`src/rtl/simd_issue_arbiter_pkg.sv`:
```
// Shared types, default sizes and the round-robin pick helper for the SIMD issue arbiter.
package simd_issue_arbiter_pkg;

    localparam int N_SRC_DEF       = 4;
    localparam int N_PENDING_DEF   = 8;
    localparam int MAX_PER_SRC_DEF = 4;
    localparam int RR_MAX          = 32;

    typedef logic [$clog2(N_SRC_DEF)-1:0] srcid_t;

    // Rotate by ptr, take the lowest set bit and map it back to a source index.
    // The three steps are fused into a single scan. Returns -1 when req is empty.
    function automatic int rr_pick(input logic [RR_MAX-1:0] req, input int n, input int ptr);
        int idx;
        int pick;
        pick = -1;
        for (int k = 0; k < RR_MAX; k++) begin
            idx = ptr + k;
            if (idx >= n) idx = idx - n;
            if (k < n && pick < 0 && req[idx[4:0]]) pick = idx;
        end
        return pick;
    endfunction

endpackage

```
`src/rtl/simd_issue_arbiter_tag_fifo.sv`:
```
// In-order tag FIFO that records the source id of every issued instruction.
module simd_tag_fifo #(
    parameter int DEPTH = 8,
    parameter int W     = 2
) (
    input  logic                       clk,
    input  logic                       rst,
    input  logic                       push,
    input  logic [W-1:0]               push_data,
    input  logic                       pop,
    output logic [W-1:0]               pop_data,
    output logic [$clog2(DEPTH+1)-1:0] count,
    output logic                       empty,
    output logic                       full
);
    localparam int AW = $clog2(DEPTH);
    localparam int CW = $clog2(DEPTH+1);

    logic [W-1:0]  mem [DEPTH];
    logic [AW-1:0] wr_ptr;
    logic [AW-1:0] rd_ptr;
    logic          do_push;
    logic          do_pop;

    assign empty    = (count == '0);
    assign full     = (count == CW'(DEPTH));
    assign pop_data = mem[rd_ptr];
    assign do_push  = push && !full;
    assign do_pop   = pop && !empty;

    always_ff @(posedge clk) begin
        if (rst) begin
            wr_ptr <= '0;
            rd_ptr <= '0;
            count  <= '0;
        end else begin
            if (do_push) begin
                mem[wr_ptr] <= push_data;
                wr_ptr      <= (wr_ptr == AW'(DEPTH-1)) ? '0 : wr_ptr + 1'b1;
            end
            if (do_pop) rd_ptr <= (rd_ptr == AW'(DEPTH-1)) ? '0 : rd_ptr + 1'b1;
            case ({do_push, do_pop})
                2'b10:   count <= count + 1'b1;
                2'b01:   count <= count - 1'b1;
                default: count <= count;
            endcase
        end
    end

endmodule

```
`src/rtl/simd_issue_arbiter.sv`:
```
// Round-robin arbiter sharing one SIMD ALU pipeline between N_SRC issuing drivers,
// with per-source credit counters and in-order commit routing through a tag FIFO.
module simd_issue_arbiter
    import simd_issue_arbiter_pkg::*;
#(
    parameter int N_SRC       = N_SRC_DEF,
    parameter int INST_BW     = 4,
    parameter int WID_BW      = 3,
    parameter int OFS_BW      = 64,
    parameter int N_PENDING   = N_PENDING_DEF,
    parameter int MAX_PER_SRC = MAX_PER_SRC_DEF
) (
    input  logic                       i_clk,
    input  logic                       i_rst,
    input  logic [N_SRC-1:0]           src_rdy,
    output logic [N_SRC-1:0]           src_ack,
    input  logic [N_SRC*INST_BW-1:0]   i_src_pc,
    input  logic [N_SRC*WID_BW-1:0]    i_src_warpid,
    input  logic [N_SRC*OFS_BW-1:0]    i_src_ofs,
    output logic                       dst_rdy,
    input  logic                       dst_ack,
    output logic [INST_BW-1:0]         o_pc,
    output logic [WID_BW-1:0]          o_warpid,
    output logic [OFS_BW-1:0]          o_ofs,
    output logic [$clog2(N_SRC)-1:0]   o_srcid,
    input  logic                       commit_dval,
    output logic [N_SRC-1:0]           src_commit_dval,
    output logic                       o_idle,
    output logic                       o_err
);
    localparam int SW  = $clog2(N_SRC);
    localparam int CW  = $clog2(MAX_PER_SRC+1);
    localparam int FCW = $clog2(N_PENDING+1);
    localparam logic [CW-1:0] CNT_MAX = CW'(MAX_PER_SRC);

    // Handshake: a source transfers when src_rdy and src_ack are both high in a cycle;
    // the slot transfers to the pipeline when dst_rdy and dst_ack are both high.
    logic [CW-1:0]  cnt [N_SRC];
    logic [SW-1:0]  ptr;
    logic [N_SRC-1:0] elig;
    logic           slot_free;
    logic           grant;
    logic           commit_hit;
    int             pick;
    logic [SW-1:0]  win;
    logic [SW-1:0]  head;
    logic           fifo_empty;
    logic           fifo_full;
    logic [FCW-1:0] fifo_count;

    // Eligibility uses registered credits only; a same-cycle commit frees room next cycle.
    always_comb begin
        slot_free = !dst_rdy || dst_ack;
        elig      = '0;
        for (int i = 0; i < N_SRC; i++)
            elig[i] = src_rdy[i] && (cnt[i] < CNT_MAX) && !fifo_full && slot_free && !i_rst;
        pick  = rr_pick(RR_MAX'(elig), N_SRC, int'(ptr));
        grant = (pick >= 0);
        win   = grant ? pick[SW-1:0] : '0;
        src_ack = '0;
        if (grant) src_ack[win] = 1'b1;
        commit_hit      = commit_dval && !fifo_empty && !i_rst;
        src_commit_dval = '0;
        if (commit_hit) src_commit_dval[head] = 1'b1;
    end

    assign o_idle = !dst_rdy && (fifo_count == '0);

    always_ff @(posedge i_clk) begin
        if (i_rst) begin
            dst_rdy  <= 1'b0;
            o_pc     <= '0;
            o_warpid <= '0;
            o_ofs    <= '0;
            o_srcid  <= '0;
            ptr      <= '0;
            o_err    <= 1'b0;
            for (int i = 0; i < N_SRC; i++) cnt[i] <= '0;
        end else begin
            if (grant) begin
                dst_rdy  <= 1'b1;
                o_pc     <= i_src_pc[win*INST_BW +: INST_BW];
                o_warpid <= i_src_warpid[win*WID_BW +: WID_BW];
                o_ofs    <= i_src_ofs[win*OFS_BW +: OFS_BW];
                o_srcid  <= win;
                ptr      <= (win == SW'(N_SRC-1)) ? '0 : win + 1'b1;
            end else if (slot_free) begin
                dst_rdy <= 1'b0;
            end
            if (commit_dval && fifo_empty) o_err <= 1'b1;
            for (int i = 0; i < N_SRC; i++) begin
                case ({grant && (win == SW'(i)), commit_hit && (head == SW'(i))})
                    2'b10:   cnt[i] <= cnt[i] + 1'b1;
                    2'b01:   cnt[i] <= cnt[i] - 1'b1;
                    default: cnt[i] <= cnt[i];
                endcase
            end
        end
    end

    simd_tag_fifo #(
        .DEPTH(N_PENDING),
        .W    (SW)
    ) u_tag_fifo (
        .clk      (i_clk),
        .rst      (i_rst),
        .push     (grant),
        .push_data(win),
        .pop      (commit_hit),
        .pop_data (head),
        .count    (fifo_count),
        .empty    (fifo_empty),
        .full     (fifo_full)
    );

endmodule

```
`config.mk`:
```
export PLATFORM = asap7
export DESIGN_NAME = simd_issue_arbiter
export DESIGN_NICKNAME = d
export VERILOG_FILES = /design/src/rtl/simd_issue_arbiter_pkg.sv /design/src/rtl/simd_issue_arbiter_tag_fifo.sv /design/src/rtl/simd_issue_arbiter.sv
export SDC_FILE = /design/constraint.sdc
export NUM_CORES = 1
export LEC_CHECK = 0
export BUFFER_PORTS_ARGS = -buffer_cell BUFx2_ASAP7_75t_R
export CAP_MARGIN = 20
export CORE_MARGIN = 1.2
export CORE_UTILIZATION = 46
export CORNER = TC
export CTS_CLUSTER_DIAMETER = 20
export DETAILED_ROUTE_END_ITERATION = 6
export GPL_TIMING_DRIVEN = 0
export PLACE_DENSITY = 0.88
export SYNTH_ARGS = -nofsm -noshare
export SYNTH_HDL_FRONTEND = slang
export SYNTH_SLANG_ARGS = --single-unit
```
`constraint.sdc`:
```
# times in ps, capacitances in fF
create_clock -name i_clk -period 410 [get_ports i_clk]
set_clock_uncertainty 5 [all_clocks]
set_input_delay 41 -clock i_clk [delete_from_list [all_inputs] [get_ports i_clk]]
set_output_delay 41 -clock i_clk [all_outputs]
set_load 5 [all_outputs]
```
==> flow_summary.ini, run 1 <==
[run_status]
status = complete, but fails checks
violations = negative setup slack

[routing]
wl_m3_mm = 1.83
first_pass_iters = 4
drt-total-wl_mm = 4.03
wl_m4_um = 592
routedWlPerCell_um = 2.51
drc_errors = 0
via_per_inst = 7.19
via_count = 11500
m2_length_mm = 1.31
drt_iter0_drc = 221
drtAntennaViolNets = 0

[cts]
clock-sinks = 118
cts_tree = done
clk_path_buf_depth = 2
htreeDepth = 4
cts_buffers = 17
clk_pin_slew_worst_paths_ps = 18
cts-root-buf = BUFx4
clock_latency_ps = 84

[yosys]
synthesis.area_um2 = 117
synth_area_leaders = DFFHQNx1 30%, AND2x2 18%, OA211x2 8.3%, OA21x2 8.1%, AO21x1 7.0%
yosys.area.top_type = DFFHQNx1
ys_types = 36
ys.flop_type = DFFHQNx1
yosys-top-cells-count = 242 x AND2x2, 118 x DFFHQNx1, 108 x INVx1
synth_area_per_cell_um2 = 0.113
synth_cells = 1031
synth_fp_nets = 1324
async_flop_share = 0
synth_top_cell_area_share = 0.295
yosysMostFrequentCell = AND2x2
ys.warnings.count = 1
ys_seq_area_frac = 0.295
ys_ff_latch = 118

[worst_setup_path]
cp_data_required_time_ps = 364
cp.depth = 11
cp.buffers_inverters = 5
path_common_cell = BUFx6f
crit_chain = BUFx6f -> BUFx3 -> AND3x2 -> AOI21x1 -> AO211x2 -> BUFx3 -> NOR2x1 -> OA31x2 -> BUFx6f -> AND2x4 -> BUFx6f
crit_fanout = 8
reg2regPathDepth = 13
crit_arrival_ps = 390
worstSetupPathType = reg -> out
start_kind = flop
setup.worst_path.end_class = output port
max_stage_delay_ps = 54
cp_slowest_cell = DFFHQNx1
cpLargestDelayFamily = buffers and inverters

[job]
drv_cap = 0

[global_route]
grt.total_usage = 0.137
grt_first_pass_wirelength_mm = 5.84
grt_max_degree = 17
grt_pass1_vias = 10500
grt_overflow = 0

[power]
leakage_uw = 0.156
ir_drop_v = 0.00494
power_density_mw_per_mm2 = 13400

[floorplan]
ioPinCount = 376
fp.dieW_um = 18.3
start_util = 0.469
die_area_um2 = 336
die_y_um = 18.3
fp.coreArea_um2 = 249
floorplan.rows = 58

[placement]
io_buffers = 374
routabilityCongestion = 0.594
place_hpwl_mm = 3.06
numPlacedInstances = 1521

[layout]
fin_util = 0.651
fin_cells = 1604
final_nets = 1768
syn2layout_area_growth_pct = 38.8
drive_gt1_frac = 0.667
antenna_cells = 0

[sta]
relSlewSlack = 0.798
fmax_mhz = 2290
timing.final.crit_period_ps = 436
finalHoldViolCount = 0
max_slew.worst_pin.slew_ps = 64.7
rsz0062_at_grt = true
final-setup-viol-count = 76
fin_hold_ws_ps = 2.44
finalCritPeriodShare = 1.06
timing.final.ws_setup_ps = -25.8
slew_violations = 0

[hold_path]
hp-class = in -> reg
whs_path_depth = 3
## worst register-to-register path: stages (launching register included)
cell and delay (ps):
DFFHQNx1 54, BUFx6f 24, XNOR2x2 42, AOI211x1 23, AO211x2 41, OR2x2 25
AO31x2 24, BUFx3 21, OAI21x1 16, FAx1 31, INVx1 12, OA211x2 40
OR4x1 40, NAND2x1 14
## per-layer routing
metal	vias to the layer above	part of all wire	global-route usage
M1	4357	-	-
M4	242	0.15	0.0574
M2	5942	0.32	0.291
M7	-	0	0
M6	0	0	0
M5	0	0.074	0.0622
M3	993	0.45	0.264
## through the flow
stage	area [µm²]	power [µW]	TNS (ps)	setup WS, ps
2_1_floorplan	117	1360	-18.2	-18.2
3_3_place_gp	147	1560	-206	-62.8
3_5_place_dp	147	1570	-323	-65.3
4_1_cts	159	2100	-949	-20.5
5_1_grt	162	2230	-1345	-36.8
6_report	162	2170	-707	-25.8
## placed cells by master, fill, tap and decap left out, drive strengths merged, types with 13 or more instances in the layout
master	netlist	routed
AND2	242	242
OA21	92	92
BUF	76	525
INV	108	115
AND3	14	14
NAND2	33	33
OR3	85	85
AO21	93	93
DFFHQN	118	118
NOR2	13	13
OA211	83	83
## cell type report
type | instances | area (µm²)
flip-flops and latches | 118 | 34.4
well taps | 116 | 3.38
repair buffers | 428 | 32.9
clock buffers | 24 | 5.50
clock inverters | 8 | 0.991
fillers | 1282 | 86.8
inverters | 108 | 4.78
plain buffers | 73 | 7.77
multi-input cells | 729 | 72.1
## power breakdown
part	total (µW)	internal [µW]	leakage [µW]	switching, µW
sequential	514	473	0.0265	40.5
combinational	1190	630	0.120	564
clock	461	295	0.00937	166
## what timing repair did
item | 4_1_cts | 5_1_grt
setup endpoints to repair | 81 | 81
endpoints found under the hold margin | 7 | 5
pin swaps | 17 | 13
cloned | 3 | 6
resized for setup | 58 | 49
hold buffers | 4 | 5
setup buffers | 30 | 6
## worst paths after layout
kind                                          start                       to  slack (ps)
setup / recovery                ptr[0]$_SDFFE_PP0P_               src_ack[0]         -26
hold / removal                         i_src_ofs[2]    o_ofs[2]$_SDFFE_PP0P_           2
setup reg to reg                ptr[0]$_SDFFE_PP0P_  cnt[2][2]$_SDFFCE_PN0P_         -16
hold reg to reg   u_tag_fifo.rd_ptr[1]$_SDFFE_PP0P_                     flop          59
## cell families after synthesis
kind of cell | after synthesis | synth area share
simple gates | 417 | 0.319
compound gates | 298 | 0.274
buf+inv | 184 | 0.0928
flops | 118 | 0.295
xor+xnor | 13 | 0.0179
fa+ha+maj | 1 | 0.00175
## state kept, by name, indices dropped and copies added, names as in the netlist, named ones only
name / flops
o_err: 1
ptr: 2
u_tag_fifo.count: 4
o_ofs: 64
u_tag_fifo.mem: 16
u_tag_fifo.wr_ptr: 3
o_srcid: 2
o_pc: 4
u_tag_fifo.rd_ptr: 3
cnt: 12
dst_rdy: 1
o_warpid: 3
Note: power is estimated with default switching activity, not from simulation.
==> run 2: changes to the inputs <==
PLACE_DENSITY = 0.87   (was 0.88)
SYNTH_HIERARCHICAL = 1   (was default)
SYNTH_MINIMUM_KEEP_SIZE = 0   (was default)
==> run 2 against run 1 <==
  * The flow still finishes with violations (negative setup slack)
  * Cell count is 11% higher
  * Wire length is 18% higher
  * Flip-flop and latch count stayed put
  * Worst hold slack hardly changed
  * Via count is 17% higher
  * Critical path depth is 2 lower
  * Core utilization is 4.4 points higher
  * Clock-buffer cell count is 3 lower
  * Worst setup slack better by 23 ps
  * Clock power is 7.8% lower
  * Synthesized cell count is 3.6% lower
  * Synthesized area is 3.0% higher
  * Critical path type unchanged
==> flow_summary.ini, run 2 <==
[run_status]
status = complete, but fails checks
violations = negative setup slack

[layout]
syn2layout_area_growth_pct = 48.3
fin_cells = 1780
n_fill_cell = 1017
mostFrequentLayoutCell = BUFx2
drive_gt1_frac = 0.583
final_nets = 1943
mostFrequentLayoutCells = 653 x BUFx2, 119 x INVx1, 118 x DFFHQNx1
reg.largest.list = o_ofs: 64 flops, u_tag_fifo/mem: 16 flops, cnt: 12 flops
fin_util = 0.695
antenna_cells = 0
top_register = o_ofs
largest_reg_flops = 64

[sta]
timing.final.crit_period_ps = 413
rsz0062_at_grt = true
finalSetupTns_ps = -2.86
timing.final.ws_setup_ps = -2.86
fmax_mhz = 2420
final-setup-viol-count = 1
finalHoldViolCount = 0
finalCritPeriodShare = 1.01
relSlewSlack = 0.788
slew_violations = 0
max_slew.worst_pin.slew_ps = 67.8

[power]
combPwrFrac = 0.423
clkPwrFrac = 0.269
power_density_mw_per_mm2 = 8870
swShare = 0.351
p_switching_uw = 555
leakage_uw = 0.160
p_int_uw = 1030
pwr-share-seq = 0.308
ir_drop_v = 0.00399

[yosys]
ys.flop_type = DFFHQNx1
synth_fp_nets = 1288
synth_area_per_cell_um2 = 0.121
ys_seq_area_frac = 0.287
yosys.area.top_type = DFFHQNx1
synthesis.area_um2 = 120
ys_ff_latch = 118
yosys-top-cells-count = 125 x INVx1, 118 x DFFHQNx1, 100 x AO21x1
synth_area_leaders = DFFHQNx1 29%, AO221x1 8.9%, AO22x2 8.3%, AO21x1 7.3%, AOI21x1 7.2%
synth_cells = 994
synth_top_cell_area_share = 0.287
async_flop_share = 0
ys_types = 41
yosysMostFrequentCell = INVx1
ys.warnings.count = 33

[global_route]
grt_pass1_vias = 12000
grt_first_pass_wirelength_mm = 6.48
grt.total_usage = 0.149
grt_overflow = 0
grt_max_degree = 17

[routing]
drt_iter0_drc = 412
drc_errors = 0
drtAntennaViolNets = 0
via_per_inst = 7.61
drt-total-wl_mm = 4.74
routedWlPerCell_um = 2.66
first_pass_iters = 4
via_count = 13500

[worst_setup_path]
path_common_cell = BUFx12f
crit_chain = AND3x1 -> AND2x2 -> OR2x6 -> OR4x1 -> AO21x1 -> NAND2x1 -> BUFx6f -> BUFx12f -> BUFx12f
start_kind = flop
cp_slowest_cell = DFFHQNx1
cp.buffers_inverters = 3
cp_data_required_time_ps = 364
r2r_slack_ps = 10
crit_arrival_ps = 367
setup.worst_path.end_class = output port
cpLargestDelayFamily = simple AND/OR/NAND/NOR gates
crit_fanout = 8
worstSetupPathType = reg -> out
max_stage_delay_ps = 55

[floorplan]
start_util = 0.468
ioPinCount = 376
fp.dieW_um = 18.6
die_y_um = 18.6
die_area_um2 = 344
fp.coreArea_um2 = 256
floorplan.rows = 59

[cts]
htreeDepth = 4
clk_pin_slew_worst_paths_ps = 18
cts_buffers = 17
clk_path_buf_depth = 2
clock_latency_ps = 84
clock-sinks = 118
cts-root-buf = BUFx4
cts_tree = done

[job]
drv_cap = 0

[hold_path]
hp-class = in -> reg

[placement]
routabilityCongestion = 0.577
numPlacedInstances = 1487
place_hpwl_mm = 3.16
place_ws_ps = -29.5
io_buffers = 375
-- run 2: cell types whose count changed after synthesis, moves of 13 or more --
cell     delta
AND2x2    -155
OR3x1      -67
AO22x2     +68
BUFx2      +13
OA21x2     -76
AOI21x1    +69
INVx1      +17
BUFx3      -15
OA211x2    -73
AND3x1     +73
AO221x1    +71
-- run 2: area by class of cell --
class                   instances  area (µm²)  area share
multi-input cells             667        73.8       0.414
repair buffers                638        47.7       0.268
flip-flops and latches        118        34.4       0.193
plain buffers                  82        7.39      0.0415
inverters                     125        5.58      0.0314
clock buffers                  21        4.75      0.0267
well taps                     118        3.44      0.0193
clock inverters                11        1.01     0.00565
-- run 2: path summary, 6_finish.rpt --
check | from | to | depth (start not counted)
setup reg to reg | u_tag_fifo/count[2]$_SDFFE_PP0P_ | o_ofs[33]$_SDFFE_PP0P_ | 12
hold reg to reg | u_tag_fifo/rd_ptr[0]$_SDFFE_PP0P_ | flop | 2
setup / recovery | u_tag_fifo/count[2]$_SDFFE_PP0P_ | src_ack[2] | 9
hold / removal | i_src_ofs[91] | o_ofs[27]$_SDFFE_PP0P_ | 4
-- run 2: cells by family after synthesis --
logic type / count (synthesis) / share of synthesized area
adder cells (fa/ha/maj): 2 / 0.00340
XOR/XNOR: 11 / 0.0152
flip-flops: 118 / 0.287
AND/OR/NAND/NOR: 286 / 0.219
AO/OA/AOI/OAI: 367 / 0.371
buffers and inverters: 210 / 0.105
-- run 2: metal layers --
metal	global-route usage	routed length [µm]	vias up
M1	-	-	4881
M2	0.303	1330	6789
M3	0.302	2260	1560
M4	0.0637	793	314
M5	0.0584	356	2
M6	0	0	0
M7	0	0	-
-- run 2: worst register-to-register path: stages, from the launching register on --
cell,delay [ps]
DFFHQNx1,55
AND3x1,23
AND2x2,23
OR2x6,31
OR4x1,43
AO21x1,29
NAND2x1,21
BUFx6f,22
BUFx3,28
BUFx3,32
AO221x1,34
BUFx2,20
AO22x2,23
-- run 2: stage by stage --
stage | cell area, µm² | power (µW) | hold WS, ps
3_3_place_gp | 151 | 1070 | 60.3
4_1_cts | 174 | 1550 | 0.0115
6_report | 178 | 1580 | 2.39
3_5_place_dp | 151 | 1080 | 60.2
2_1_floorplan | 120 | 929 | 30.7
5_1_grt | 178 | 1620 | -0.751
-- run 2: power groups by stage --
stage / clock network [µW] / registers [µW] / logic, µW
4_1_cts: 425 / 485 / 638
5_1_grt: 437 / 489 / 690
6_report: 425 / 486 / 669
2_1_floorplan: 0 / 491 / 438
3_3_place_gp: 0 / 495 / 577
3_5_place_dp: 0 / 497 / 582
-- run 2: repair_timing --
action	CTS	global route
pin swaps	10	11
endpoints found under the hold margin	73	29
resized for setup	39	10
setup endpoints to repair	34	93
gates cloned	0	2
hold buffers	196	32
setup buffers	18	16
==> run 3: changes to the inputs <==
ABC_AREA = 1   (was default)
==> run 3 against run 2 <==
  * The flow still finishes with violations (negative setup slack)
  * Flip-flop and latch count did not move
  * Die area fell by 0.15%
  * Global-route usage rose by 3.3 points
  * Clock-buffer cell count rose by 9
  * Cell count rose by 11%
  * Core utilization rose by 10 points
  * Synthesized cell count fell by 1.8%
  * Worst setup slack got worse by 120 ps
  * Sequential share of layout area fell by 2.5 points
  * Fmax fell by 23%
  * Critical path type unchanged
==> flow_summary.ini, run 3 <==
[run_status]
status = complete, but fails checks
violations = negative setup slack

[global_route]
grt_overflow = 0
grt_first_pass_wirelength_mm = 7.68
grt_max_degree = 17
grt_pass1_vias = 13200
grt.total_usage = 0.181

[layout]
drive_gt1_frac = 0.638
largest_reg_flops = 64
n_fill_cell = 823
syn2layout_area_growth_pct = 70.3
final_nets = 2133
top_register = o_ofs
mostFrequentLayoutCells = 802 x BUFx2, 137 x OA21x2, 133 x AO21x1
antenna_cells = 0
mostFrequentLayoutCell = BUFx2
reg.largest.list = o_ofs: 64 flops, u_tag_fifo/mem: 16 flops, cnt: 12 flops
register_area_um2 = 34.4
multi_input_area_um2 = 75.4

[cts]
clock-sinks = 118
clk_path_buf_depth = 2
cts_tree = done
cts-root-buf = BUFx4
clk_pin_slew_worst_paths_ps = 16
clock_latency_ps = 84
cts_buffers = 17
htreeDepth = 4

[routing]
routedWlPerCell_um = 3.03
drt_iter0_drc = 274
via_count = 15100
drt-total-wl_mm = 5.97
via_per_inst = 7.66
drtAntennaViolNets = 0
first_pass_iters = 6
drc_errors = 0

[yosys]
yosysMostFrequentCell = OA21x2
synth-simple-area-share = 0.125
synthesis.area_um2 = 120
ys.flop_type = DFFHQNx1
synth_area_per_cell_um2 = 0.123
synth_top_cell_area_share = 0.287
synth_adder_area_share = 0.00341
yosys-top-cells-count = 137 x OA21x2, 134 x AO21x1, 118 x DFFHQNx1, 118 x INVx1, 89 x OAI21x1
synth_area_leaders = DFFHQNx1 29%, OA21x2 12%, AO21x1 9.8%, AOI221x1 9.0%, OAI21x1 8.7%
synth_xor_area_frac = 0.0135
synth_fp_nets = 1270
ys.warnings.count = 33
ys_seq_area_frac = 0.287
yosys.area.top_type = DFFHQNx1
synth_compound_area_frac = 0.472
synth_comb_area_leader = compound AO/OA/AOI/OAI gates
ys_ff_latch = 118
ys_types = 35
async_flop_share = 0
synth_cells = 976

[worst_setup_path]
cp_data_required_time_ps = 364
max_stage_delay_ps = 57
worstSetupPathType = reg -> out
reg2regPathDepth = 20
cp_slowest_cell = DFFHQNx1
rr_endpoint = cnt[0][2]$_SDFFCE_PN0P_
critPathLaunch = u_tag_fifo/count[3]$_SDFFE_PP0P_
timing.rr.start = u_tag_fifo/count[2]$_SDFFE_PP0P_
crit_arrival_ps = 490
start_kind = flop
crit_fanout = 4
r2r_slack_ps = -126
setup.worst_path.end_class = output port
crit_chain = INVx2 -> NAND2x2 -> NOR2x1 -> NOR2x2 -> OAI21x1 -> BUFx3 -> OAI21x1 -> AO21x1 -> NAND2x2 -> INVx2 -> NOR2x1 -> AOI21x1 -> OAI21x1 -> NOR2x2 -> BUFx12f -> BUFx12f -> BUFx12f

[sta]
slew_violations = 0
rsz0062_at_grt = true
finalHoldViolCount = 0
final-setup-viol-count = 113
relSlewSlack = 0.695
fmax_mhz = 1870
timing.final.crit_period_ps = 536
timing.final.ws_setup_ps = -126
finalCritPeriodShare = 1.31
max_slew.worst_pin.slew_ps = 97.5

[hold_path]
hold_end = o_ofs[55]$_SDFFE_PP0P_
whs_path_depth = 4
min_from = i_src_ofs[247]
hp-class = in -> reg

[floorplan]
fp.dieW_um = 18.5
fp.coreArea_um2 = 256
die_y_um = 18.5
die_area_um2 = 344
floorplan.rows = 59
start_util = 0.468
ioPinCount = 376

[placement]
routabilityCongestion = 0.584
place_ws_ps = -148
io_buffers = 375
place_hpwl_mm = 3.16

[job]
drv_cap = 0
-- run 3: repair_timing --
item / 4_1_cts / 5_1_grt
setup buffers: 43 / 27
setup endpoints to repair: 116 / 118
endpoints found under the hold margin: 76 / 54
hold buffers: 311 / 95
pin swaps: 75 / 85
cloned: 7 / 3
gates resized for setup: 92 / 82
-- run 3: layout make-up --
class | instances | share of cell area
multi-input cells | 654 | 0.369
repair buffers | 850 | 0.332
flip-flops and latches | 118 | 0.169
plain buffers | 73 | 0.0476
clock buffers | 30 | 0.0353
inverters | 125 | 0.0288
well taps | 118 | 0.0169
clock inverters | 2 | 0.000857
-- run 3: logic make-up after synthesis --
logic type	Yosys count
AOI/OAI and AO/OA	495
buffers and inverters	204
and+or+nand+nor	147
adders and majority gates	2
xor gates and xnor gates	10
DFF	118
-- run 3: worst max-delay path by stage --
stage / endpoint / slack (ps) / cells after the start
2_1_floorplan: cnt[0][2]$_SDFFCE_PN0P_ / -105 / 20
3_3_place_gp: u_tag_fifo/mem[1][0]$_DFFE_PP_ / -145 / 19
3_5_place_dp: u_tag_fifo/mem[1][0]$_DFFE_PP_ / -148 / 18
4_1_cts: src_ack[3] / -113 / 15
5_1_grt: src_ack[3] / -139 / 17
6_report: src_ack[3] / -126 / 17
-- run 3: stage by stage --
stage	instance area [µm²]	util	cells	hold slack, ps	setup TNS [ps]
finish	204	0.796	1970	0.0442	-9852
global route	204	0.796	1970	-2.48	-11165
CTS	193	0.753	1860	-22.2	-8705
detailed placement	154	0.602	1469	50.8	-11527
global placement	154	0.602	1469	49.4	-10898
floorplan	124	-	976	33.4	-6366
-- run 3: critical path, delay by kind of cell, from the launching register on --
kind / cells / cell delay (ps)
AND/OR/NAND/NOR: 6 / 106
AO/OA/AOI/OAI: 5 / 117
flip-flops: 1 / 57
buffers and inverters: 6 / 119
-- run 3: routing by layer --
layer | wire (µm) | GRT usage | part of all wire | vias to the layer above
M2 | 1540 | 0.339 | 0.26 | 7568
M6 | 1 | 0 | 0.00017 | 2
M5 | 603 | 0.0924 | 0.10 | 6
M3 | 2900 | 0.380 | 0.49 | 1894
M7 | 7 | 0 | 0.0012 | -
M1 | - | - | - | 5101
M4 | 915 | 0.0739 | 0.15 | 514
Power of run 3 is left out: the tool's default activity adds up to more than one toggle a clock period on the data nets, which glitch-free logic cannot reach.
